## config.mk

```make
export PLATFORM = ihp-sg13g2
export DESIGN_NAME = lapido_core_datapath_flat
export DESIGN_NICKNAME = d
export VERILOG_FILES = /design/src/rtl/lapido_core_datapath_if.sv /design/src/rtl/lapido_core_datapath.sv /design/src/flat_wrapper.sv
export SDC_FILE = /design/constraint.sdc
export NUM_CORES = 1
export LEC_CHECK = 0
export BUFFER_PORTS_ARGS = -buffer_cell sg13g2_buf_2
export CORE_ASPECT_RATIO = 1.75
export CORE_MARGIN = 20
export CORE_UTILIZATION = 32
export CTS_CLUSTER_SIZE = 8
export DETAILED_ROUTE_END_ITERATION = 8
export SLEW_MARGIN = 10
export SYNTH_ARGS = -nofsm -noshare
export SYNTH_HDL_FRONTEND = slang
export SYNTH_SLANG_ARGS = --single-unit
```

## constraint.sdc

```tcl
create_clock -name clock -period 2.85 [get_ports clock]
set_input_delay 0 -clock clock [delete_from_list [all_inputs] [get_ports clock]]
set_output_delay 0 -clock clock [all_outputs]
set_load 0.01 [all_outputs]
```

## src/rtl/lapido_core_datapath_if.sv

```systemverilog
// Bus bundle for the Lapido datapath slice: ALU operands/result/flags,
// PC incrementer and boot ROM stream.
interface lapido_core_datapath_if;
    logic [31:0] alu_a;
    logic [31:0] alu_b;
    logic [4:0]  alu_opcode;
    logic [31:0] alu_out;
    logic        alu_zero;
    logic        alu_carry;
    logic        alu_overflow;
    logic        alu_negative;
    logic [31:0] pc_in;
    logic [31:0] pc_next;
    logic [31:0] boot_data;
    logic [7:0]  boot_addr;
    logic        boot_valid;
    logic        boot_done;

    modport master (
        output alu_a, alu_b, alu_opcode, pc_in,
        input  alu_out, alu_zero, alu_carry, alu_overflow, alu_negative,
        input  pc_next, boot_data, boot_addr, boot_valid, boot_done
    );

    modport slave (
        input  alu_a, alu_b, alu_opcode, pc_in,
        output alu_out, alu_zero, alu_carry, alu_overflow, alu_negative,
        output pc_next, boot_data, boot_addr, boot_valid, boot_done
    );
endinterface

```

## src/rtl/lapido_core_datapath.sv

```systemverilog
// Lapido datapath slice: combinational EX-stage ALU, IF-stage PC incrementer
// and a boot ROM streamer that emits BOOT_WORDS words after reset.
module lapido_core_datapath #(
    parameter int          BOOT_WORDS = 6,
    parameter logic [31:0] BOOT_BASE  = 32'hB1050000
) (
    input  logic                  clock,
    input  logic                  reset,
    lapido_core_datapath_if.slave bus
);

    typedef enum logic [4:0] {
        OP_ADD  = 5'd0,  OP_SUB  = 5'd1,  OP_AND  = 5'd2,  OP_OR   = 5'd3,
        OP_XOR  = 5'd4,  OP_NOT  = 5'd5,  OP_SLL  = 5'd6,  OP_SRL  = 5'd7,
        OP_SRA  = 5'd8,  OP_SLT  = 5'd9,  OP_SLTU = 5'd10, OP_PASB = 5'd11,
        OP_PASA = 5'd12, OP_INC  = 5'd13, OP_DEC  = 5'd14
    } alu_op_e;

    typedef enum logic [1:0] {S_START, S_STREAM, S_DONE} boot_state_e;

    localparam logic [7:0] LAST_IDX = 8'(BOOT_WORDS - 1);

    logic signed [31:0] a_s, b_s;
    logic        [31:0] rhs;
    logic        [32:0] sum_w, diff_w;
    logic        [4:0]  shamt;
    logic        [31:0] result;
    logic               carry, ovf;

    assign a_s   = bus.alu_a;
    assign b_s   = bus.alu_b;
    assign shamt = bus.alu_b[4:0];

    // INC/DEC reuse the add/subtract paths with a constant 1 as the second operand.
    always_comb begin
        rhs = bus.alu_b;
        if (bus.alu_opcode == OP_INC || bus.alu_opcode == OP_DEC) rhs = 32'd1;
    end

    assign sum_w  = {1'b0, bus.alu_a} + {1'b0, rhs};
    assign diff_w = {1'b0, bus.alu_a} - {1'b0, rhs};

    always_comb begin
        result = 32'd0;
        carry  = 1'b0;
        ovf    = 1'b0;
        case (alu_op_e'(bus.alu_opcode))
            OP_ADD, OP_INC: begin
                result = sum_w[31:0];
                carry  = sum_w[32];
                ovf    = (bus.alu_a[31] == rhs[31]) && (sum_w[31] != bus.alu_a[31]);
            end
            OP_SUB, OP_DEC: begin
                result = diff_w[31:0];
                carry  = diff_w[32];
                ovf    = (bus.alu_a[31] != rhs[31]) && (diff_w[31] != bus.alu_a[31]);
            end
            OP_AND:  result = bus.alu_a & bus.alu_b;
            OP_OR:   result = bus.alu_a | bus.alu_b;
            OP_XOR:  result = bus.alu_a ^ bus.alu_b;
            OP_NOT:  result = ~bus.alu_a;
            OP_SLL:  result = bus.alu_a << shamt;
            OP_SRL:  result = bus.alu_a >> shamt;
            OP_SRA:  result = a_s >>> shamt;
            OP_SLT:  result = {31'd0, (a_s < b_s)};
            OP_SLTU: result = {31'd0, (bus.alu_a < bus.alu_b)};
            OP_PASB: result = bus.alu_b;
            OP_PASA: result = bus.alu_a;
            default: result = 32'd0;
        endcase
    end

    assign bus.alu_out      = result;
    assign bus.alu_zero     = (result == 32'd0);
    assign bus.alu_carry    = carry;
    assign bus.alu_overflow = ovf;
    assign bus.alu_negative = result[31];

    assign bus.pc_next = bus.pc_in + 32'd1;

    boot_state_e state_q, state_d;
    logic [7:0]  idx_q, idx_d;
    logic [31:0] data_q, data_d;
    logic        valid_q, valid_d;
    logic        done_q, done_d;

    always_ff @(posedge clock or negedge reset) begin
        if (!reset) begin
            state_q <= S_START;
            idx_q   <= 8'd0;
            data_q  <= 32'd0;
            valid_q <= 1'b0;
            done_q  <= 1'b0;
        end else begin
            state_q <= state_d;
            idx_q   <= idx_d;
            data_q  <= data_d;
            valid_q <= valid_d;
            done_q  <= done_d;
        end
    end

    // idx_q always names the word currently on boot_data; it stops at the last word.
    always_comb begin
        state_d = state_q;
        idx_d   = idx_q;
        data_d  = data_q;
        valid_d = valid_q;
        done_d  = done_q;
        case (state_q)
            S_START: begin
                idx_d   = 8'd0;
                data_d  = BOOT_BASE;
                valid_d = 1'b1;
                state_d = S_STREAM;
            end
            S_STREAM: begin
                if (idx_q == LAST_IDX) begin
                    data_d  = 32'd0;
                    valid_d = 1'b0;
                    done_d  = 1'b1;
                    state_d = S_DONE;
                end else begin
                    idx_d  = idx_q + 8'd1;
                    data_d = BOOT_BASE + 32'(idx_q) + 32'd1;
                end
            end
            S_DONE:  state_d = S_DONE;
            default: state_d = S_START;
        endcase
    end

    assign bus.boot_data  = data_q;
    assign bus.boot_addr  = idx_q;
    assign bus.boot_valid = valid_q;
    assign bus.boot_done  = done_q;

endmodule

```

## src/flat_wrapper.sv

```systemverilog
// flat-port wrapper written by rule: the top's interface ports become plain ports
module lapido_core_datapath_flat 
#(
    parameter int          BOOT_WORDS = 6,
    parameter logic [31:0] BOOT_BASE  = 32'hB1050000
)
  (clock, reset, bus_alu_a, bus_alu_b, bus_alu_opcode, bus_pc_in, bus_alu_out, bus_alu_zero, bus_alu_carry, bus_alu_overflow, bus_alu_negative, bus_pc_next, bus_boot_data, bus_boot_addr, bus_boot_valid, bus_boot_done);
  lapido_core_datapath_if bus_i ();
  input  logic clock;
  input  logic reset;
  input wire logic [$bits(bus_i.alu_a)-1:0] bus_alu_a;
  input wire logic [$bits(bus_i.alu_b)-1:0] bus_alu_b;
  input wire logic [$bits(bus_i.alu_opcode)-1:0] bus_alu_opcode;
  input wire logic [$bits(bus_i.pc_in)-1:0] bus_pc_in;
  output wire logic [$bits(bus_i.alu_out)-1:0] bus_alu_out;
  output wire logic [$bits(bus_i.alu_zero)-1:0] bus_alu_zero;
  output wire logic [$bits(bus_i.alu_carry)-1:0] bus_alu_carry;
  output wire logic [$bits(bus_i.alu_overflow)-1:0] bus_alu_overflow;
  output wire logic [$bits(bus_i.alu_negative)-1:0] bus_alu_negative;
  output wire logic [$bits(bus_i.pc_next)-1:0] bus_pc_next;
  output wire logic [$bits(bus_i.boot_data)-1:0] bus_boot_data;
  output wire logic [$bits(bus_i.boot_addr)-1:0] bus_boot_addr;
  output wire logic [$bits(bus_i.boot_valid)-1:0] bus_boot_valid;
  output wire logic [$bits(bus_i.boot_done)-1:0] bus_boot_done;
  assign bus_i.alu_a = bus_alu_a;
  assign bus_i.alu_b = bus_alu_b;
  assign bus_i.alu_opcode = bus_alu_opcode;
  assign bus_i.pc_in = bus_pc_in;
  assign bus_alu_out = bus_i.alu_out;
  assign bus_alu_zero = bus_i.alu_zero;
  assign bus_alu_carry = bus_i.alu_carry;
  assign bus_alu_overflow = bus_i.alu_overflow;
  assign bus_alu_negative = bus_i.alu_negative;
  assign bus_pc_next = bus_i.pc_next;
  assign bus_boot_data = bus_i.boot_data;
  assign bus_boot_addr = bus_i.boot_addr;
  assign bus_boot_valid = bus_i.boot_valid;
  assign bus_boot_done = bus_i.boot_done;
  lapido_core_datapath #(.BOOT_WORDS(BOOT_WORDS), .BOOT_BASE(BOOT_BASE)) u_core (.clock(clock), .reset(reset), .bus(bus_i));
endmodule
```

* Word level (Yosys, flattened, before mapping)
Index checks and enable logic that the tools add are counted.
** Operators by class
- Add/sub/neg operators :: 6
- $lt $le $gt $ge :: 2
- Equal/unequal tests :: 23
- Shifts and indexed selects :: 3
- Muxes and demuxes :: 12
- Bitwise operators :: 4
- Reductions and logical operators :: 12
** Operator list (number)
- $pmux 32 s13 :: 1
- $add 32x1->32 const B :: 2
- $lt 32x32->1 :: 2
- $mux 32 :: 2
- $pmux 32 s2 :: 1
- $eq 5x4->1 const B :: 7
- $add 32x32->33 :: 1
- $sub 32x32->33 :: 1
- $add 32x8->32 const A :: 1
- $and 32x32->32 :: 1
- $logic_not 32->1 :: 1
- $not 32->32 :: 1
- $or 32x32->32 :: 1
- $shl 32x5->32 :: 1
- $shr 32x5->32 :: 1
- $sshr 32x5->32 :: 1
- $xor 32x32->32 :: 1
- $eq 5x3->1 const B :: 4
- $pmux 8 s2 :: 1
- $eq 5x2->1 const B :: 2
- $add 8x1->8 const B :: 1
- $eq 8x3->1 const B :: 1
- $mux 8 :: 1
- $pmux 1 s2 :: 3
- 17 further kinds :: 23
** Storage, ports and cells
- Flip-flop bits (word level) :: 44
- Input port bits :: 103
- Output and inout bits :: 110
- Word-level logic and storage cells :: 67

* Logic depth before layout (Yosys ltp)
Gate-level depths: netlist of run 1.
- Depth in word-level cells :: 7
- Gate-level depth with buffers :: 23
- Depth with buffers taken out :: 14

* Least setup slack after synthesis of run 1
No wires, ideal clock.
- Kind :: input-to-output
- From :: input port bus_alu_b[0]
- To :: output port bus_alu_zero
- Arrival time :: 2364 ps
- Required time :: 2850 ps
- Slack :: 486 ps
- Cell stages on the path :: 16
- Cell sequence :: buf_2 -> buf_4 -> buf_2 -> buf_4 -> mux4_1 -> mux2_1 -> o21ai_1 -> a221oi_1 -> nor4_2 -> nand4_1 -> nor4_1 -> nand4_1 -> nor4_1 -> nand4_1 -> nor4_2 -> and4_1
** Between the ends
- Cells in the longest elaborated chain, start to end :: 4
- Elaborated cells on any way between the ends :: 13
- Classes of those cells :: 2 x add/sub; 2 x order compare; 3 x shift; 2 x mux; 3 x bitwise; 1 x reduce/logical
** RTL lines
- start, declared :: line flat_wrapper.sv:12 : input wire logic [$bits(bus_i.alu_b)-1:0] bus_alu_b;
- $mux 32 :: line lapido_core_datapath.sv:37 : if (bus.alu_opcode == OP_INC || bus.alu_opcode == OP_DEC) rhs = 32'd1;
- $sub 32x32->33 or $add 32x32->33 (tied branches) :: line lapido_core_datapath.sv:41, lapido_core_datapath.sv:40
- $pmux 32 s13 (*) :: line lapido_core_datapath.sv:47 : case (alu_op_e'(bus.alu_opcode))
- net bus_alu_out[6] :: line flat_wrapper.sv:15 : output wire logic [$bits(bus_i.alu_out)-1:0] bus_alu_out;
- $logic_not 32->1 (*) :: line lapido_core_datapath.sv:74 : assign bus.alu_zero = (result == 32'd0);
- end, declared :: line flat_wrapper.sv:16 : output wire logic [$bits(bus_i.alu_zero)-1:0] bus_alu_zero;
Mark *: on every way through the listed nets, which the timed path passes. The rest lies on a longest branch.

* Worst setup path in the final report of run 1
- From :: input port bus_alu_opcode[0]
- To :: output port bus_alu_zero
** Between the ends
- Cells in the longest elaborated chain, start to end :: 6
- Elaborated cells on any way between the ends :: 23
- Classes of those cells :: 2 x add/sub; 14 x eq/ne; 2 x mux; 5 x reduce/logical
** RTL lines
- start, declared :: line flat_wrapper.sv:13 : input wire logic [$bits(bus_i.alu_opcode)-1:0] bus_alu_opcode;
- $eq 5x4->1 :: line lapido_core_datapath.sv:37, lapido_core_datapath.sv:47
- $logic_or 1x1->1 :: line lapido_core_datapath.sv:37
- $mux 32 :: line lapido_core_datapath.sv:37
- $sub 32x32->33 or $add 32x32->33 (tied branches) :: line lapido_core_datapath.sv:41, lapido_core_datapath.sv:40
- $pmux 32 s13 (*) :: line lapido_core_datapath.sv:47
- $logic_not 32->1 (*) :: line lapido_core_datapath.sv:74
Mark *: on every way between the ends. The rest lies on a longest branch, timed or not.

==> results_dict.tcl, run 1 <==
set metrics [dict create \
    status "finished, violations left" \
    violations "negative setup slack" \
    synth_area_um2 26900 \
    wirelength_um 110000 \
    startpoint_type "primary input" \
    reg2reg_from "u_core.bus.boot_addr[4]$_DFFE_PN0P_" \
    finalWorstSetupSlack_ns -0.175 \
    grt_pass1_vias 20200 \
    antenna_found_initial 0 \
    rsz0062_at_grt "true" \
    io_buffer_count 195 \
    slew_viol_final 0 \
    syn_avg_cell_area_um2 10.6 \
    yosys.area.top_type "o21ai_1" \
    viasPerCell 6.96 \
    ir_drop_mv 1.39 \
    num_io_pins 213 \
    rows 100 \
    drc 0 \
    clk_latency_ns 0.13 \
    synth_flop_cell "dfrbpq_1" \
    wl_metal4_um 25700 \
    ant_nets 0 \
    cts_sinks 22 \
    ys.warnings.count 1 \
    cap_violations 0 \
    path_clk_slew_ns 0.02 \
    tapCellCount 0 \
    fmax_mhz 331 \
    timing.final.crit_period_ns 3.03 \
    area_growth_pct 25.1 \
    start_util 0.326 \
    drtIter0Drc 2848 \
    ys_ff_latch 22 \
    synth_top_area_share 0.102 \
    core_um2 82700 \
    max_stage_delay_ns 0.24 \
    clock_tree.buffer_depth 2 \
    final-hold-violation-count 0 \
    drv_fanout 0 \
    cts_made_buffers 5 \
    required_ns 2.85 \
    vias 23000 \
    cp_common_cell "buf_2" \
    place_area_um2 32400 \
    overflow 0 \
    place_hpwl_um 96000 \
    nets 3407 \
    cp.arrival_ns 3.03 \
    ys_seq_area_frac 0.0400 \
    fin_area_um2 33700 \
    setup_violations 2 \
    power_leakage_nw 3180 \
    yosys-top-cells-count "303 x o21ai_1, 258 x nand2_1, 245 x buf_1, 220 x nor2_1, 187 x a21oi_1" \
    startpoint "bus_alu_opcode[0]" \
    syn_inst 2543 \
    cp_top_family "simple AND/OR/NAND/NOR gates" \
    metal2Wirelength_um 47000 \
    total_power_mw 2.98 \
    netlist_top_cells_area "o21ai_1 10%, nand2_1 6.9%, buf_1 6.6%, a21oi_1 6.3%, mux2_1 6.2%" \
    synth.most_common_cell "o21ai_1" \
    path_buf_inv 6 \
    final_layout_size_suffix_gt1_frac 0.141 \
    die_h_um 424 \
    min_path_type "primary input to asynchronous set/reset pin" \
    firstDrtPassIters 5 \
    place_ws_ns -0.352 \
    htreeDepth 2 \
    critPathMaxFanout 8 \
    power.density_nw_per_um2 88.4 \
    route.metal3.wl_um 37200 \
    post-route-period-util 1.06 \
    final_cells 3304 \
    die-area_um2 110000 \
    crit_path_cell_trace "buf_2, xnor2_1, buf_8, buf_8, o21ai_1, and4_1, nor3_2, a221oi_1, xor2_1, a221oi_1, nand4_1, nor4_2, buf_2, nand4_1, nor4_2, nand4_1, buf_2, nor4_2, and4_1, buf_2" \
    cts_tree "built" \
    seq_area_um2 1080 \
    ys_types 41 \
    grt_max_degree 9 \
    holdWs_ns 0.116 \
    ctsRootBufferMaster "buf_16" \
    dr.max_layer_used "Metal5" \
    place_inst 3230 \
    criticalPathCategory "primary input to output pin" \
    skew_ns 0.00140 \
    multi_input_area_um2 21900 \
    gp_congestion 0.728 \
    slowest_stage "and4_1" \
    dieWidth_um 259 \
    max_slew_margin 0.829 \
    wl_per_cell_um 33.3 \
    nFillCells 5688 \
    grt_pass1_wl_um 155000 \
    diodes 0 \
    worstMarginPinSlew_ns 0.429 \
    grt_usage 0.126 \
    endpoint_kind "output pin" \
]
-- what timing repair did --
action,CTS,global route
gates resized for setup,55,36
hold buffers,0,0
pin swaps,57,55
setup buffers,40,30
endpoints found under the setup margin,6,6
-- worst reg2reg max path, stage by stage (launching register included) --
cell      delay (ns)
dfrbpq_1        0.24
or4_1           0.23
nor4_1          0.34
a21o_1          0.27
inv_1           0.10
nand3_1         0.08
or2_1           0.08
o21ai_1         0.05
-- final timing paths --
kind	slack (ns)	end	cells past startpoint
setup / recovery	-0.18	bus_alu_zero	20
hold / removal	0.12	u_core.bus.boot_data[3]$_DFFE_PN0P_	1
setup reg to reg	1.35	u_core.bus.boot_addr[2]$_DFFE_PN0P_	7
hold reg to reg	0.28	u_core.bus.boot_done$_DFFE_PN0P_	1
max in group asynchronous	2.44	u_core.bus.boot_data[1]$_DFFE_PN0P_	2
min in group clock	0.19	bus_pc_next[0]	3
-- area by class of cell --
class	instances	share of cell area
clock buffer	5	0.00673
clock inverter	2	0.000323
inverter	88	0.0145
multi-input combinational	2033	0.649
sequential	22	0.0320
tie	17	0.00366
timing repair buffer	1137	0.294
-- flip-flops by register name, indices dropped and copies added (netlist names) --
name,cells
u_core.bus.boot_data,10
u_core.state_q,2
u_core.bus.boot_done,1
u_core.bus.boot_valid,1
u_core.bus.boot_addr,8
-- logic make-up (layout without fill, tap and decap cells) --
logic type,count (synthesis),count (layout),synth area share
multiplexers,133,133,0.120
AO/OA/AOI/OAI,707,707,0.267
AND/OR/NAND/NOR,1077,1077,0.355
buffers and inverters,487,1232,0.155
other,1,17,0.000269
XOR/XNOR,116,116,0.0625
flip-flops,22,22,0.0400
-- layer usage --
metal	global-route usage	vias up
Metal1	-	10500
Metal2	0.326	10400
Metal5	0	-
Metal4	0.0593	60
Metal3	0.145	2078
-- cell usage in the layout, fill, tap and decap left out, types with 57 or more instances in the layout --
master and count:
nor3_1 63, inv_1 87, nor2_1 218, nand3_1 96, xnor2_1 83, nand4_1 57
a21oi_1 178, a221oi_1 81, nand2b_1 80, buf_1 728, a22oi_1 88, buf_2 330
o21ai_1 303, and2_1 70, nand2_1 257, mux2_1 92
-- where the power goes --
| group | switching [mW] | internal [mW] |
|---|---|---|
| clock | 0.0993 | 0.257 |
| sequential | 0 | 0.410 |
| combinational | 1.26 | 0.948 |
| total | 1.36 | 1.62 |
-- per-stage QoR --
step / TNS (ns) / utilization
after detailed placement: -1.04 / 0.391
after global placement: -0.704 / 0.391
after global routing: -0.836 / 0.407
after floorplan: 0 / -
after CTS: -0.0238 / 0.402
final: -0.247 / 0.407
Note: power is estimated with default switching activity, not from simulation.
==> run 2, diff against run 1 <==
--- a/config.mk
+++ b/config.mk
@@ -8,9 +8,10 @@
 export BUFFER_PORTS_ARGS = -buffer_cell sg13g2_buf_2
 export CORE_ASPECT_RATIO = 1.75
 export CORE_MARGIN = 20
-export CORE_UTILIZATION = 32
+export CORE_UTILIZATION = 57
 export CTS_CLUSTER_SIZE = 8
 export DETAILED_ROUTE_END_ITERATION = 8
+export PLACE_DENSITY = 0.79
 export SLEW_MARGIN = 10
 export SYNTH_ARGS = -nofsm -noshare
 export SYNTH_HDL_FRONTEND = slang
==> constraint.sdc (replaced) <==
create_clock -name clock -period 2.85 [get_ports clock]
set_input_delay 0.57 -clock clock [delete_from_list [all_inputs] [get_ports clock]]
set_output_delay 0.57 -clock clock [all_outputs]
set_load 0.01 [all_outputs]
==> results_dict.tcl, run 2 (synthesis gave the netlist of run 1 again) <==
set metrics [dict create \
    grt_usage 0.245 \
    clk_latency_ns 0.14 \
    core_um2 46500 \
    metal2Wirelength_um 47000 \
    diodes 0 \
    violations "design-rule violations, negative setup slack" \
    regToRegSetupSlack_ns 1.29 \
    startpoint_type "primary input" \
    cts_made_buffers 5 \
    mostFrequentLayoutCell "buf_1" \
    firstDrtPassIters 9 \
    tapCellCount 0 \
    overflow 0 \
    required_ns 2.28 \
    area_growth_pct 38.4 \
    reg2regPathDepth 7 \
    power_leakage_nw 947 \
    viasPerCell 8.41 \
    start_util 0.579 \
    drc 251 \
    die-area_um2 67000 \
    holdWs_ns 0.283 \
    timing.final.crit_period_ns 4.57 \
    gp_congestion 0.724 \
    ir_drop_mv 2.53 \
    min_path_type "flop to flop" \
    cts_sinks 22 \
    max_slew_margin 0.784 \
    drv_fanout 0 \
    wirelength_um 144000 \
    critPathMaxFanout 7 \
    nets 3740 \
    setup_violations 50 \
    worstHoldStart "u_core.bus.boot_done$_DFFE_PN0P_" \
    rows 75 \
    place_hpwl_um 97100 \
    slowest_stage "nand4_1" \
    hold_depth 1 \
    postCtsHoldBufs 0 \
    io_buffer_count 195 \
    ant_nets 0 \
    grt_pass1_vias 24900 \
    htreeDepth 2 \
    cp_common_cell "nand4_1" \
    worstMarginPinSlew_ns 0.541 \
    endpoint_kind "output pin" \
    vias 30600 \
    finalWorstSetupSlack_ns -1.72 \
    hold_end "u_core.bus.boot_done$_DFFE_PN0P_" \
    wl_metal4_um 49800 \
    antenna_found_initial 0 \
    largest_reg_flops 10 \
    status "finished, violations left" \
    skew_ns 0.00328 \
    drtIter0Drc 6371 \
    grt_pass1_wl_um 186000 \
    route.metal3.wl_um 41200 \
    final-hold-violation-count 0 \
    crit_path_cell_trace "buf_16, buf_1, nand2b_1, or2_2, buf_1, a221oi_1, a21oi_2, nand4_1, a221oi_1, nand4_1, nor4_2, buf_2, nand4_1, nor4_2, buf_2, nand4_1, nor4_2, and4_1, buf_2" \
    reg2reg_from "u_core.bus.boot_addr[4]$_DFFE_PN0P_" \
    die_h_um 328 \
    wl_per_cell_um 39.6 \
    r2r-end "u_core.bus.boot_addr[2]$_DFFE_PN0P_" \
    ctsRootBufferMaster "buf_16" \
    slew_viol_final 0 \
    num_io_pins 213 \
    place_area_um2 34700 \
    cp.arrival_ns 4.00 \
    fmax_mhz 219 \
    cap_violations 0 \
    final_cell_mix "975 x buf_1, 365 x buf_2, 303 x o21ai_1" \
    max_stage_delay_ns 0.29 \
    criticalPathCategory "primary input to output pin" \
    cts_tree "built" \
    dieWidth_um 204 \
    post-route-period-util 1.60 \
    clock_tree.buffer_depth 2 \
    path_clk_slew_ns 0.02 \
    fin_area_um2 37300 \
    grt_max_degree 9 \
    power.density_nw_per_um2 94.0 \
    rsz0062_at_grt "true" \
    final_layout_size_suffix_gt1_frac 0.170 \
]
## run 2: worst max path at each step
stage / end / start / cells after the start
2_1_floorplan: bus_alu_zero / bus_alu_opcode[1] / 20
3_3_place_gp: bus_alu_zero / bus_alu_opcode[0] / 20
3_5_place_dp: bus_alu_zero / bus_alu_opcode[1] / 20
4_1_cts: bus_alu_zero / bus_alu_opcode[4] / 21
5_1_grt: bus_alu_zero / bus_alu_opcode[1] / 19
6_report: bus_alu_zero / bus_alu_opcode[1] / 19
## run 2: stage by stage
stage                     TNS, ns  std cells  setup slack, ns  utilization  total power, mW
final                      -28.88       3637            -1.72        0.802             3.51
after global routing       -29.43       3637            -1.58        0.802             3.54
after CTS                  -17.38       3625            -1.06        0.785             3.07
after detailed placement   -23.33       3510            -1.32        0.745             2.58
after global placement     -19.96       3510            -1.24        0.745             2.49
after floorplan             -5.63       2559           -0.490            -             1.69
## run 2: layout make-up
cell class | instances | area, µm²
inverters | 88 | 508
multi-input cells | 2033 | 22100
repair buffers | 1470 | 13300
tie cells | 17 | 123
clock inverters | 2 | 10.9
flip-flops and latches | 22 | 1080
clock buffers | 5 | 227
fillers | 1696 | 9240
## run 2: power breakdown
part	switching [mW]	total, mW	internal, mW
Sequential	0	0.410	0.410
Combinational	1.62	2.74	1.12
Clock	0.0982	0.356	0.257
## run 2: repair_timing
item | CTS | global route
pin swaps | 140 | 103
setup buffers | 119 | 62
endpoints found under the setup margin | 42 | 52
resized for setup | 148 | 117
## run 2: worst max-delay path: cells and delay by family
family	cells	cell delay, ns
compound gates	3	0.65
buf+inv	6	0.71
simple gates	10	2.01
## run 2: metal layers
metal   vias to the layer above  share of wire  GRT usage
Metal3                     4924           0.29      0.252
Metal1                    11100              -          -
Metal2                    12900           0.33      0.554
Metal4                     1583           0.35      0.235
Metal5                        -          0.042          0
==> run 3, diff against run 2 <==
--- a/config.mk
+++ b/config.mk
@@ -12,6 +12,7 @@
 export CTS_CLUSTER_SIZE = 8
 export DETAILED_ROUTE_END_ITERATION = 8
 export PLACE_DENSITY = 0.79
+export REMOVE_ABC_BUFFERS = 1
 export SLEW_MARGIN = 10
 export SYNTH_ARGS = -nofsm -noshare
 export SYNTH_HDL_FRONTEND = slang
==> results_dict.tcl, run 3 (synthesis gave the netlist of run 1 again) <==
set metrics [dict create \
    power.density_nw_per_um2 94.4 \
    power_leakage_nw 939 \
    viasPerCell 8.61 \
    route.metal3.wl_um 43300 \
    slowest_stage "a221oi_1" \
    mostFrequentLayoutCell "buf_1" \
    rsz0062_at_grt "true" \
    dieWidth_um 204 \
    clock_tree.buffer_depth 2 \
    drv_fanout 0 \
    num_io_pins 213 \
    grt_pass1_vias 24400 \
    cap_violations 0 \
    rows 75 \
    holdWs_ns 0.297 \
    ant_nets 0 \
    reg2reg_from "u_core.bus.boot_addr[0]$_DFFE_PN0P_" \
    die-area_um2 67000 \
    pwr-share-seq 0.115 \
    overflow 0 \
    critPathMaxFanout 5 \
    violations "design-rule violations, negative setup slack" \
    ctsRootBufferMaster "buf_16" \
    worstMarginPinSlew_ns 0.595 \
    comb_power_share 0.785 \
    criticalPathCategory "primary input to output pin" \
    slew_viol_final 0 \
    max_slew_margin 0.763 \
    fmax_mhz 217 \
    total_power_mw 3.56 \
    area_growth_pct 39.8 \
    die_h_um 328 \
    setup-tns-final_ns -35.13 \
    place_hpwl_um 99000 \
    switching_share 0.491 \
    internal_power_mw 1.81 \
    start_util 0.579 \
    p_switching_mw 1.75 \
    final_cells 3684 \
    post-route-period-util 1.62 \
    timing.final.crit_period_ns 4.61 \
    setup_violations 49 \
    utilization 0.810 \
    htreeDepth 2 \
    vias 31700 \
    worstHoldStart "u_core.bus.boot_data[5]$_DFFE_PN0P_" \
    drtIter0Drc 7112 \
    skew_ns 0.00526 \
    io_buffer_count 195 \
    ir_drop_mv 2.79 \
    gp_congestion 0.694 \
    tapCellCount 0 \
    finalWorstSetupSlack_ns -1.76 \
    largest_reg_flops 10 \
    startpoint "bus_alu_opcode[0]" \
    antenna_found_initial 0 \
    core_um2 46500 \
    postCtsHoldBufs 0 \
    min_path_type "flop to flop" \
    grt_pass1_wl_um 183000 \
    max_stage_delay_ns 0.38 \
    final_layout_size_suffix_gt1_frac 0.163 \
    endpoint_kind "output pin" \
    nets 3787 \
    startpoint_type "primary input" \
    drc 460 \
    grt_max_degree 9 \
    firstDrtPassIters 9 \
    grt_usage 0.240 \
    wirelength_um 150000 \
    path_clk_slew_ns 0.02 \
    wl_metal4_um 51000 \
    status "finished, violations left" \
    required_ns 2.28 \
    final_cell_mix "1029 x buf_1, 357 x buf_2, 303 x o21ai_1" \
    cp_common_cell "buf_2" \
    cp.arrival_ns 4.04 \
    place_inst 3526 \
    crit_path_cell_trace "buf_8, xnor2_1, buf_2, buf_2, o21ai_1, buf_1, nand3_1, a221oi_1, or3_1, buf_8, a221oi_1, o21ai_1, buf_2, buf_1, buf_1, nor4_1, nor2b_1, and4_2, nand4_1, nor4_2, and4_1, buf_2" \
    metal2Wirelength_um 49000 \
    cts_sinks 22 \
    cts_tree "built" \
    p_clk_frac 0.100 \
    cts_made_buffers 5 \
    final-hold-violation-count 0 \
    diodes 0 \
    wl_per_cell_um 40.6 \
    clk_latency_ns 0.14 \
]
[run 3: cell types whose count changed in the layout (fill, tap and decap cells not counted), sizes merged]
cell | previous run | this run
buf | 1475 | 1522
[run 3: final timing paths]
| path | to | slack, ns | cells after the start |
|---|---|---|---|
| setup / recovery | bus_alu_zero | -1.76 | 22 |
| max in group asynchronous | u_core.bus.boot_addr[5]$_DFFE_PN0P_ | 1.86 | 2 |
| setup reg to reg | u_core.bus.boot_addr[7]$_DFFE_PN0P_ | 1.27 | 7 |
| hold / removal | u_core.bus.boot_data[5]$_DFFE_PN0P_ | 0.30 | 2 |
| hold reg to reg | u_core.bus.boot_data[5]$_DFFE_PN0P_ | 0.30 | 2 |
| min in group asynchronous | u_core.state_q[1]$_DFFE_PN0P_ | 0.69 | 1 |
[run 3: area by class of cell]
class	instances	area, µm²
clock buffers	5	227
clock inverters	2	10.9
fillers	1612	8860
inverters	88	506
multi-input cells	2033	22100
flip-flops and latches	22	1080
tie cells	17	123
repair buffers	1517	13600
[run 3: worst max-delay path, delay by kind of cell]
kind,cells,cell delay (ns)
AOI/OAI and AO/OA,4,0.86
and+or+nand+nor,8,1.47
buffers and inverters,9,0.94
xor gates and xnor gates,1,0.14
[run 3: routing by layer]
metal / GRT usage / vias up / part of all wire
Metal5: 0 / - / 0.042
Metal4: 0.222 / 1744 / 0.34
Metal3: 0.250 / 5177 / 0.29
Metal2: 0.547 / 13500 / 0.33
Metal1: - / 11200 / -
[run 3: power by group through the flow]
stage          Clock, mW  Sequential (mW)  Combinational (mW)
2_1_floorplan          0            0.413                1.00
3_3_place_gp           0            0.413                2.06
3_5_place_dp           0            0.413                2.16
4_1_cts            0.353            0.410                2.27
5_1_grt            0.364            0.410                2.80
6_report           0.355            0.410                2.79
[run 3: timing repair]
item / CTS / global route
pin swaps: 108 / 139
setup buffers: 106 / 77
resized for setup: 111 / 141
setup endpoints to repair: 43 / 52
[run 3: metrics by stage]
stage | cell area, µm² | setup WS, ns
detailed placement | 34700 | -1.46
CTS | 36300 | -1.18
finish | 37700 | -1.76
floorplan | 23400 | -2.43
global placement | 34700 | -1.35
global route | 37700 | -1.69
